$ cat src/rtl/plane_life_ctrl.sv
// Player plane life-cycle sequencer: spawn, play, explosion and game over, timed in frame ticks.
// Optional PLANE_LIFE_CTRL_EXTRA_LIFE_EN adds an extra_life input that awards lives in PLAY/EXPLODE.
//
// state   | meaning
// IDLE    | waiting for first start, plane hidden
// PLAY    | plane flying, invincible while inv_cnt != 0
// EXPLODE | explosion sprite shown for BOOM_TICKS frame ticks
// OVER    | no lives left, waiting for restart
module plane_life_ctrl #(
    parameter int LIVES      = 3,
    parameter int INV_TICKS  = 120,
    parameter int BOOM_TICKS = 30,
    parameter int BLINK_BIT  = 3
) (
    input  logic       clk,
    input  logic       rst,
    input  logic       tick,
    input  logic       start,
    input  logic       boom,
`ifdef PLANE_LIFE_CTRL_EXTRA_LIFE_EN
    input  logic       extra_life,
`endif
    output logic [1:0] state,
    output logic [2:0] lives,
    output logic       invincible,
    output logic       visible,
    output logic       move_en,
    output logic       respawn,
    output logic       exploding,
    output logic       game_over
);

    typedef enum logic [1:0] {
        IDLE    = 2'b00,
        PLAY    = 2'b01,
        EXPLODE = 2'b10,
        OVER    = 2'b11
    } state_t;

    state_t     state_q, state_d;
    logic [2:0] lives_q, lives_d;
    logic [7:0] inv_cnt_q, inv_cnt_d;
    logic [7:0] boom_cnt_q, boom_cnt_d;
    logic       respawn_q, respawn_d;
    logic       hit;

    always_ff @(posedge clk or posedge rst) begin
        if (rst) begin
            state_q    <= IDLE;
            lives_q    <= 3'(LIVES);
            inv_cnt_q  <= 8'd0;
            boom_cnt_q <= 8'd0;
            respawn_q  <= 1'b0;
        end else begin
            state_q    <= state_d;
            lives_q    <= lives_d;
            inv_cnt_q  <= inv_cnt_d;
            boom_cnt_q <= boom_cnt_d;
            respawn_q  <= respawn_d;
        end
    end

    // A hit only counts against the pre-edge counter value, so the tick that
    // clears invincibility still shields the plane for that cycle.
    assign hit = (state_q == PLAY) && boom && (inv_cnt_q == 8'd0);

    always_comb begin
        state_d    = state_q;
        lives_d    = lives_q;
        inv_cnt_d  = inv_cnt_q;
        boom_cnt_d = boom_cnt_q;
        case (state_q)
            IDLE, OVER: begin
                if (start) begin
                    state_d   = PLAY;
                    lives_d   = 3'(LIVES);
                    inv_cnt_d = 8'(INV_TICKS);
                end
            end
            PLAY: begin
                if (tick && inv_cnt_q != 8'd0)
                    inv_cnt_d = inv_cnt_q - 8'd1;
                if (hit) begin
                    state_d    = EXPLODE;
                    boom_cnt_d = 8'(BOOM_TICKS);
                    lives_d    = lives_q - 3'd1;
`ifdef PLANE_LIFE_CTRL_EXTRA_LIFE_EN
                    if (extra_life)
                        lives_d = lives_q;
`endif
                end
            end
            EXPLODE: begin
                if (tick) begin
                    if (boom_cnt_q > 8'd1) begin
                        boom_cnt_d = boom_cnt_q - 8'd1;
                    end else if (boom_cnt_q == 8'd1) begin
                        boom_cnt_d = 8'd0;
                        if (lives_q == 3'd0) begin
                            state_d = OVER;
                        end else begin
                            state_d   = PLAY;
                            inv_cnt_d = 8'(INV_TICKS);
                        end
                    end
                end
            end
        endcase
`ifdef PLANE_LIFE_CTRL_EXTRA_LIFE_EN
        if (extra_life && !hit && lives_q != 3'd7 &&
            (state_q == PLAY || state_q == EXPLODE))
            lives_d = lives_q + 3'd1;
`endif
    end

    assign respawn_d = (state_d == PLAY) && (state_q != PLAY);

    assign state      = state_q;
    assign lives      = lives_q;
    assign respawn    = respawn_q;
    assign move_en    = (state_q == PLAY);
    assign invincible = (state_q == PLAY) && (inv_cnt_q != 8'd0);
    assign visible    = (state_q == PLAY) && ((inv_cnt_q == 8'd0) || inv_cnt_q[BLINK_BIT]);
    assign exploding  = (state_q == EXPLODE);
    assign game_over  = (state_q == OVER);

endmodule

$ cat config.mk
export PLATFORM = asap7
export DESIGN_NAME = plane_life_ctrl
export DESIGN_NICKNAME = d
export VERILOG_FILES = /design/src/rtl/plane_life_ctrl.sv
export SDC_FILE = /design/constraint.sdc
export NUM_CORES = 1
export LEC_CHECK = 0
export ABC_AREA = 0
export BUFFER_PORTS_ARGS = -buffer_cell BUFx2_ASAP7_75t_R
export CAP_MARGIN = 15
export CORE_UTILIZATION = 49
export CORNER = TC
export CTS_CLUSTER_SIZE = 16
export DETAILED_ROUTE_END_ITERATION = 8
export PLACE_DENSITY = 0.77
export SLEW_MARGIN = 10
export SYNTH_ARGS = -nofsm -noshare
export SYNTH_HDL_FRONTEND = slang
export SYNTH_SLANG_ARGS = --single-unit
$ cat constraint.sdc
# times in ps, capacitances in fF
create_clock -name clk -period 700 [get_ports clk]
set_input_delay 35 -clock clk [delete_from_list [all_inputs] [get_ports clk]]
set_output_delay 35 -clock clk [all_outputs]
set_load 2 [all_outputs]
==> results of run 1 <==
power breakdown:
group	internal (mW)	switching, mW	leakage, nW
clock network	0.00922	0.0109	0.443
logic	0.0214	0.0224	14.7
registers	0.0476	0.0160	3.85
total	0.0782	0.0494	19.0
worst max path at each step:
stage	start	to	slack [ps]	cells past startpoint
2_1_floorplan	boom_cnt_q[6]	inv_cnt_q[3]	422	6
6_report	state[0]	invincible	339	5
3_5_place_dp	boom_cnt_q[6]	inv_cnt_q[3]	394	5
3_3_place_gp	boom_cnt_q[6]	inv_cnt_q[3]	398	5
4_1_cts	state[0]	invincible	340	5
5_1_grt	state[0]	invincible	327	5
layer usage:
layer / routed length, um / share of wire
M7: 0 / 0
M6: 0 / 0
M5: 15 / 0.042
M4: 25 / 0.069
M3: 184 / 0.51
M2: 134 / 0.37
worst max-delay path, stage by stage, from the launching register on:
cell and delay (ps):
DFFASRHQNx1_ASAP7_75t_R 110, INVx8_ASAP7_75t_R 16, NAND2x1_ASAP7_75t_R 54, INVx1_ASAP7_75t_R 42, AND2x2_ASAP7_75t_R 33, BUFx2_ASAP7_75t_R 21
cells in the mapped netlist (3+ instances only):
| library cell | count |
|---|---|
| INVx1_ASAP7_75t_R | 18 |
| BUFx6f_ASAP7_75t_R | 3 |
| NAND2x1_ASAP7_75t_R | 5 |
| AND3x1_ASAP7_75t_R | 12 |
| DFFASRHQNx1_ASAP7_75t_R | 22 |
| AND4x2_ASAP7_75t_R | 4 |
| OA21x2_ASAP7_75t_R | 10 |
| NOR2x1_ASAP7_75t_R | 8 |
| OR4x1_ASAP7_75t_R | 4 |
| OAI21x1_ASAP7_75t_R | 7 |
| AO21x1_ASAP7_75t_R | 8 |
| AOI21x1_ASAP7_75t_R | 11 |
| AND2x2_ASAP7_75t_R | 4 |
| AND4x1_ASAP7_75t_R | 6 |
area by class of cell:
cell class,instances,area [sq um],area share
multi-input cells,98,10.4,0.439
well taps,46,1.34,0.0565
clock buffers,4,0.394,0.0166
tie cells,22,0.962,0.0406
flip-flops and latches,22,8.34,0.352
inverters,21,1.09,0.0461
repair buffers,16,1.18,0.0498
sequential cells by signal, indices dropped and copies added (netlist names):
register,flops
state,2
boom_cnt_q,8
inv_cnt_q,8
respawn,1
lives,3
cell usage in the layout, fill, tap and decap left out, types with 2 or more instances in the layout:
cell type / instances
NAND2x1_ASAP7_75t_R: 5
OR4x1_ASAP7_75t_R: 4
AO21x1_ASAP7_75t_R: 8
AND2x2_ASAP7_75t_R: 4
OR2x2_ASAP7_75t_R: 2
AOI21x1_ASAP7_75t_R: 11
OR3x2_ASAP7_75t_R: 2
AOI22x1_ASAP7_75t_R: 2
AND3x1_ASAP7_75t_R: 12
DFFASRHQNx1_ASAP7_75t_R: 22
OA21x2_ASAP7_75t_R: 10
OAI21x1_ASAP7_75t_R: 7
INVx1_ASAP7_75t_R: 18
OAI22x1_ASAP7_75t_R: 2
AND4x1_ASAP7_75t_R: 6
NOR2x1_ASAP7_75t_R: 8
AND4x2_ASAP7_75t_R: 4
BUFx2_ASAP7_75t_R: 18
TIEHIx1_ASAP7_75t_R: 22
through the flow:
step | power (mW) | worst slack, ps | hold slack (ps)
after detailed placement | 0.108 | 394 | 61.5
after CTS | 0.128 | 340 | 7.99
after global placement | 0.107 | 398 | 60.7
after floorplan | 0.103 | 422 | 56.2
after global routing | 0.132 | 327 | 7.00
final | 0.128 | 339 | 8.93
logic make-up (layout without fill, tap and decap cells):
family                     count (synthesis)  count (layout)  synth area share
adders and majority gates                  1               1           0.00708
AOI/OAI and AO/OA                         43              43             0.233
buffers and inverters                     27              41            0.0871
and+or+nand+nor                           53              53             0.258
other                                      1              22           0.00212
DFF                                       22              22             0.405
xor gates and xnor gates                   1               1           0.00779
==> results_dict.tcl, run 1 <==
set metrics [dict create \
    tritoncts "built" \
    post-route-period-util 0.516 \
    wl_per_cell_um 1.57 \
    max_cap_viol_count 0 \
    effective_utilization_at_floorplan 0.516 \
    instances_no_fill 229 \
    total_via_count_after_detailed_routing 1493 \
    rr_worst_depth 5 \
    design.portCount 16 \
    worstPathRequired_ps 665 \
    dp.cells 225 \
    synth_cells 148 \
    final-setup-viol-count 0 \
    gr-usage-m4 0.0149 \
    drive_gt1_frac 0.290 \
    power-per-cell-area_nw_per_um2 5380 \
    overflow 0 \
    place_hpwl_um 279 \
    skew_ps 4.51 \
    ant_nets 0 \
    post-cts-setup-buffer-count 0 \
    total_wirelength_of_the_detailed_routed_design_um 360 \
    global_route.usage.total 0.0680 \
    floorplan.die.height_um 8.48 \
    synth_area_sq_um 20.6 \
    syn2layout_area_growth_pct 15.2 \
    p_leak_nw 19.0 \
    yosys.cell_types.count 35 \
    endpoint_kind "primary output" \
    fp.dieArea_sq_um 71.9 \
    clk_path_buf_depth 2 \
    synth-main-ff-cell "DFFASRHQNx1_ASAP7_75t_R" \
    insertedDiodeCount 0 \
    critical_path_class "reg -> out" \
    slew_headroom 0.651 \
    timing.setup.tns_ps 0 \
    port_buffers 15 \
    type_of_the_most_critical_hold_path "in -> async" \
    global_route.peak_usage_layer "M2" \
    post-synth-top-area-fraction 0.405 \
    rrSetupSlack_ps 393 \
    max_freq_ghz 2.77 \
    rsz0062_at_grt "no" \
    grt_start_max_net_pins 23 \
    start_kind "flop" \
    largest_cells_by_area_after_synthesis "DFFASRHQNx1_ASAP7_75t_R 41%, AOI21x1_ASAP7_75t_R 6.2%, AND3x1_ASAP7_75t_R 5.1%" \
    r2r_start "boom_cnt_q[6]" \
    detail_route.vias_per_cell 6.52 \
    final_util 0.594 \
    cts_hold_buffers 0 \
    die-width_um 8.48 \
    drtPass1Iterations 2 \
    tightest_slew_ps 112 \
    synth_largest_area_cell "DFFASRHQNx1_ASAP7_75t_R" \
    via_count_of_the_first_global_routing_pass 1368 \
    global_route.usage.m3 0.141 \
    regToRegEndpoint "inv_cnt_q[3]" \
    hold_viol_final 0 \
    fill_cells 220 \
    gp_congestion 0.486 \
    synth-seq-cells 22 \
    rows 23 \
    async_reset_ff_frac 1.00 \
    clk_transition_reported_paths_ps 37 \
    syn-mean-instance-area_sq_um 0.139 \
    finalMaxSlewViolations 0 \
    seq_area_frac_synth 0.405 \
    drt_first_iter_violations 27 \
    grtUsagem2 0.148 \
    worst_vdd_rail_ir_drop_mv 1.60 \
    total_clock_buffers_created_by_cts 3 \
    critPathMaxFanout 11 \
    core_area_sq_um 39.9 \
    htreeDepth 1 \
    fin_nets 189 \
    status "complete, no violations" \
    drc 0 \
    worst_ep_arrival_time_ps 326 \
    first_pass_grt_wire_length_um 609 \
    finalWorstPathRequiredPeriod_ps 361 \
    clk-insertion-delay-late_ps 48 \
    cts-resized-gates 0 \
    yosys_warning_count 1 \
    cts.root.buffer_cell "BUFx2_ASAP7_75t_R" \
    instance_area_at_placement_sq_um 23.3 \
    postLayoutCellArea_sq_um 23.7 \
    clock_sink_count 22 \
]
No activity file was read; power rests on OpenSTA's default activity.
==> run 2: changes to the inputs <==
- clock period: 700 -> 350 ps (I/O delays scaled with it)
==> run 2 against run 1 <==
The run now ends with negative hold slack unresolved. Design area rose by 1.5%. Register-to-register slack got worse by 350 ps. Sequential power rose by 95%. Setup slack got worse by 300 ps. Hold slack got worse by 9.0 ps. Sequential share of layout area fell by 0.51 points. Critical path depth did not move. Clock-buffer cell count did not move. Critical endpoint unchanged. Utilization rose by 0.88 points. Combinational power rose by 120%.
==> results_dict.tcl, run 2 (same netlist as run 1, synthesis figures left out) <==
set metrics [dict create \
    post-cts-setup-buffer-count 0 \
    design.portCount 16 \
    tightest_slew_ps 151 \
    cts.root.buffer_cell "BUFx2_ASAP7_75t_R" \
    overflow 0 \
    crit_chain "AND4x2, AND4x2, NAND2x1, AND2x2, BUFx2" \
    wl_per_cell_um 1.54 \
    fin_nets 193 \
    internal_cell_power_mw 0.160 \
    switching_share 0.383 \
    via_count_of_the_first_global_routing_pass 1360 \
    combPwrFrac 0.366 \
    drt_first_iter_violations 10 \
    finalWorstPathRequiredPeriod_ps 314 \
    hold_viol_final 1 \
    total_via_count_after_detailed_routing 1434 \
    instances_no_fill 233 \
    skew_ps 4.64 \
    critical-path-top-cell-by-count "AND4x2_ASAP7_75t_R" \
    timing.critical_path.max_delay_family "simple AND/OR/NAND/NOR gates" \
    syn2layout_area_growth_pct 16.9 \
    critPathMaxFanout 6 \
    total_wirelength_of_the_detailed_routed_design_um 359 \
    cts_hold_buffers 0 \
    clk_path_buf_depth 2 \
    total_switching_power_mw 0.0991 \
    type_of_the_most_critical_hold_path "in -> async" \
    worstPathRequired_ps 333 \
    clk-insertion-delay-late_ps 48 \
    slew_headroom 0.527 \
    max_freq_ghz 3.19 \
    pre_cts_slack_ps 44.8 \
    worst-path-stages 5 \
    critical_path_class "reg -> out" \
    dp.cells 229 \
    final-setup-viol-count 0 \
    global_route.usage.total 0.0663 \
    tritoncts "built" \
    fp.dieArea_sq_um 71.9 \
    pwr-share-clk 0.156 \
    first_pass_grt_wire_length_um 592 \
    worst-path-buf-inv 1 \
    post-route-period-util 0.896 \
    worst_vdd_rail_ir_drop_mv 3.21 \
    power-per-cell-area_nw_per_um2 10700 \
    worst_path_max_delay_cell "DFFASRHQNx1_ASAP7_75t_R" \
    clock_sink_count 22 \
    effective_utilization_at_floorplan 0.516 \
    core_area_sq_um 39.9 \
    cts-resized-gates 0 \
    detail_route.vias_per_cell 6.15 \
    htreeDepth 1 \
    drc 0 \
    floorplan.die.height_um 8.48 \
    insertedDiodeCount 0 \
    total_clock_buffers_created_by_cts 3 \
    clk_transition_reported_paths_ps 35 \
    ant_nets 0 \
    rows 23 \
    endpoint_kind "primary output" \
    postLayoutCellArea_sq_um 24.1 \
    p_leak_nw 19.7 \
    violated_checks "negative hold slack" \
    start_kind "flop" \
    drtPass1Iterations 3 \
    rsz0062_at_grt "no" \
    max_cap_viol_count 0 \
    setup_ws_ps 36.5 \
    status "finished, violations left" \
    critical_path.max_stage_delay_ps 82 \
    drive_gt1_frac 0.305 \
    worst_ep_arrival_time_ps 296 \
    die-width_um 8.48 \
    grt_start_max_net_pins 18 \
    instance_area_at_placement_sq_um 23.7 \
    whs_ps -0.0242 \
    place_hpwl_um 287 \
    finalMaxSlewViolations 0 \
    rr_worst_depth 5 \
    timing.setup.tns_ps 0 \
    mostFrequentLayoutCells "22 x DFFASRHQNx1_ASAP7_75t_R, 22 x TIEHIx1_ASAP7_75t_R, 18 x INVx1_ASAP7_75t_R, 18 x BUFx2_ASAP7_75t_R, 12 x AND3x1_ASAP7_75t_R" \
    port_buffers 15 \
    power.sequential.fraction 0.478 \
    gp_congestion 0.508 \
]
==> run 2: cell types whose count changed in the layout (fill, tap and decap cells not counted) <==
cell / change
BUFx3_ASAP7_75t_R: +4
==> run 2: final cells by class <==
type	count	area, sq um
Sequential cell	22	8.34
Fill cell	223	15.8
Timing Repair Buffer	20	1.53
Tap cell	46	1.34
Inverter	21	1.09
Clock buffer	4	0.394
Multi-Input combinational cell	98	10.4
Tie cell	22	0.962
==> run 2: metrics by stage <==
stage / power [mW] / util
floorplan: 0.205 / -
global placement: 0.218 / 0.593
detailed placement: 0.220 / 0.593
CTS: 0.259 / 0.603
global route: 0.267 / 0.603
finish: 0.259 / 0.603
==> run 2: final timing paths <==
check | startpoint | endpoint | slack (ps)
max reg2reg | boom_cnt_q[4] | inv_cnt_q[6] | 45
min reg2reg | inv_cnt_q[6] | inv_cnt_q[6] | 59
min in group clk | start | respawn | 7
min | rst | boom_cnt_q[6] | -0.02
max in group asynchronous | rst | inv_cnt_q[1] | 271
max | inv_cnt_q[0] | invincible | 36
==> run 2: power groups by stage <==
stage	Sequential [mW]	Combinational [mW]	Clock [mW]
after floorplan	0.123	0.0825	0
after global placement	0.125	0.0936	0
after detailed placement	0.126	0.0946	0
after CTS	0.123	0.0949	0.0411
after global routing	0.125	0.0992	0.0426
final	0.124	0.0948	0.0404
==> run 2: metal layers <==
metal  track usage  wire length (um)  up-vias
M7               0                 0        -
M5          0.0231                12        0
M2           0.145               137      777
M3           0.139               181       69
M1               -                 -      574
M6               0                 0        0
M4          0.0155                27       14
==> run 3: changes to the inputs <==
- ABC_AREA: 0 -> unset
- CORE_MARGIN: unset -> 3
==> run 3 against run 2 <==
The run now ends clean. Hold slack better by 8.8 ps. Utilization is 0.22 points lower. Fmax is 2.5% lower. Clock-buffer cell count stayed put. First-iteration DRC count grew to 3.0 times the previous value. Combinational power hardly changed. Final cell count is 0.43% lower. Die area is 120% higher. Sequential share of layout area is 0.13 points higher. Clock power is 2% higher. Global-route usage is 3.6 points lower. Critical endpoint unchanged. Largest power group unchanged.
==> results_dict.tcl, run 3 (same netlist as run 1, synthesis figures left out) <==
set metrics [dict create \
    status "complete, no violations" \
    critical_path_class "reg -> out" \
    worst_ep_arrival_time_ps 304 \
    pwr-share-clk 0.158 \
    mostFrequentLayoutCells "22 x DFFASRHQNx1_ASAP7_75t_R, 22 x TIEHIx1_ASAP7_75t_R, 18 x INVx1_ASAP7_75t_R, 18 x BUFx2_ASAP7_75t_R, 12 x AND3x1_ASAP7_75t_R" \
    power-per-cell-area_nw_per_um2 10800 \
    post-layout-total-power_mw 0.259 \
    skew_ps 4.89 \
    ant_nets 0 \
    finalMaxSlewViolations 0 \
    start_kind "flop" \
    drive_gt1_frac 0.301 \
    hold_viol_final 0 \
    worst_path_max_delay_cell "DFFASRHQNx1_ASAP7_75t_R" \
    first_pass_grt_wire_length_um 627 \
    clk_transition_reported_paths_ps 38 \
    slew_headroom 0.406 \
    type_of_the_most_critical_hold_path "in -> reg" \
    worst_vdd_rail_ir_drop_mv 3.24 \
    die-width_um 12.5 \
    htreeDepth 1 \
    design.portCount 16 \
    cts-resized-gates 0 \
    worst-path-buf-inv 3 \
    rr_worst_depth 5 \
    combPwrFrac 0.365 \
    drtPass1Iterations 3 \
    via_count_of_the_first_global_routing_pass 1351 \
    crit_chain "INVx8, NAND2x1, INVx1, AND2x2, BUFx2" \
    worstPathRequired_ps 333 \
    cts.root.buffer_cell "BUFx2_ASAP7_75t_R" \
    core_area_sq_um 39.9 \
    total_switching_power_mw 0.100 \
    insertedDiodeCount 0 \
    regToRegEndpoint "inv_cnt_q[3]" \
    port_buffers 15 \
    wl_per_cell_um 1.69 \
    p_leak_nw 19.6 \
    overflow 0 \
    endpoint_kind "primary output" \
    clock_sink_count 22 \
    tightest_slew_ps 190 \
    total_clock_buffers_created_by_cts 3 \
    rsz0062_at_grt "no" \
    worstHoldStart "tick" \
    drc 0 \
    grt_start_max_net_pins 23 \
    final-setup-viol-count 0 \
    max_cap_viol_count 0 \
    global_route.usage.total 0.0307 \
    internal_cell_power_mw 0.159 \
    clk-insertion-delay-late_ps 48 \
    floorplan.die.height_um 12.5 \
    r2r_start "boom_cnt_q[4]" \
    drt_first_iter_violations 30 \
    post-cts-setup-buffer-count 0 \
    cts_hold_buffers 0 \
    fp.dieArea_sq_um 156 \
    gp_congestion 0.489 \
    post-route-period-util 0.919 \
    worst_hold_path.endpoint "state[0]" \
    timing.setup.tns_ps 0 \
    total_via_count_after_detailed_routing 1485 \
    power.sequential.fraction 0.477 \
    critical_path.max_stage_delay_ps 102 \
    place_hpwl_um 316 \
    clk_path_buf_depth 2 \
    max_freq_ghz 3.11 \
    rrSetupSlack_ps 44 \
    effective_utilization_at_floorplan 0.516 \
    fin_nets 192 \
    detail_route.vias_per_cell 6.40 \
    syn2layout_area_growth_pct 16.5 \
    tritoncts "built" \
    finalWorstPathRequiredPeriod_ps 321 \
    critPathMaxFanout 8 \
    total_wirelength_of_the_detailed_routed_design_um 392 \
    switching_share 0.386 \
    hold-path-cell-count 4 \
    rows 23 \
    timing.critical_path.max_delay_family "flip-flops" \
]
[run 3: cell types whose count changed in the layout (fill, tap and decap cells not counted), sizes merged]
cell | previous run | this run
BUF | 24 | 23
[run 3: per-stage QoR]
stage | worst slack (ps) | hold WS, ps | instances | util | instance area (sq um)
2_1_floorplan | 72.1 | 38.7 | 169 | - | 21.5
3_3_place_gp | 50.9 | 61.9 | 228 | 0.591 | 23.6
3_5_place_dp | 44.5 | 63.2 | 228 | 0.591 | 23.6
4_1_cts | 30.2 | 8.27 | 232 | 0.601 | 24.0
5_1_grt | 20.4 | 8.85 | 232 | 0.601 | 24.0
6_report | 28.5 | 8.74 | 232 | 0.601 | 24.0
[run 3: cell type report]
| type | count | area, sq um |
|---|---|---|
| clock buffers | 4 | 0.394 |
| fillers | 220 | 15.9 |
| inverters | 21 | 1.09 |
| multi-input cells | 98 | 10.4 |
| flip-flops and latches | 22 | 8.34 |
| well taps | 46 | 1.34 |
| tie cells | 22 | 0.962 |
| repair buffers | 19 | 1.44 |
[run 3: how the worst max path moves through the flow]
stage / to / depth (start not counted) / start / slack [ps]
3_3_place_gp: inv_cnt_q[3] / 5 / boom_cnt_q[4] / 51
3_5_place_dp: inv_cnt_q[3] / 5 / boom_cnt_q[4] / 44
4_1_cts: invincible / 5 / state[0] / 30
5_1_grt: invincible / 5 / state[0] / 20
6_report: invincible / 5 / state[0] / 29
2_1_floorplan: inv_cnt_q[3] / 6 / boom_cnt_q[6] / 72
[run 3: routing by layer]
layer | vias up | wire (um) | share of wire | global-route usage
M1 | 572 | - | - | -
M4 | 11 | 27 | 0.069 | 0.00937
M7 | - | 0 | 0 | 0
M5 | 0 | 11 | 0.028 | 0.00874
M3 | 66 | 207 | 0.53 | 0.0640
M2 | 836 | 145 | 0.37 | 0.0655
M6 | 0 | 0 | 0 | 0
[run 3: power by group through the flow]
stage	Combinational (mW)	Sequential [mW]	Clock, mW
finish	0.0947	0.124	0.0411
global route	0.100	0.125	0.0433
detailed placement	0.0946	0.126	0
CTS	0.0950	0.123	0.0413
floorplan	0.0825	0.123	0
global placement	0.0936	0.124	0
[run 3: worst register-to-register path, stage by stage (launching register included)]
cell and delay [ps]:
DFFASRHQNx1_ASAP7_75t_R 83, AND4x2_ASAP7_75t_R 53, AND5x1_ASAP7_75t_R 49, AO21x1_ASAP7_75t_R 50
OAI21x1_ASAP7_75t_R 34, OAI22x1_ASAP7_75t_R 22
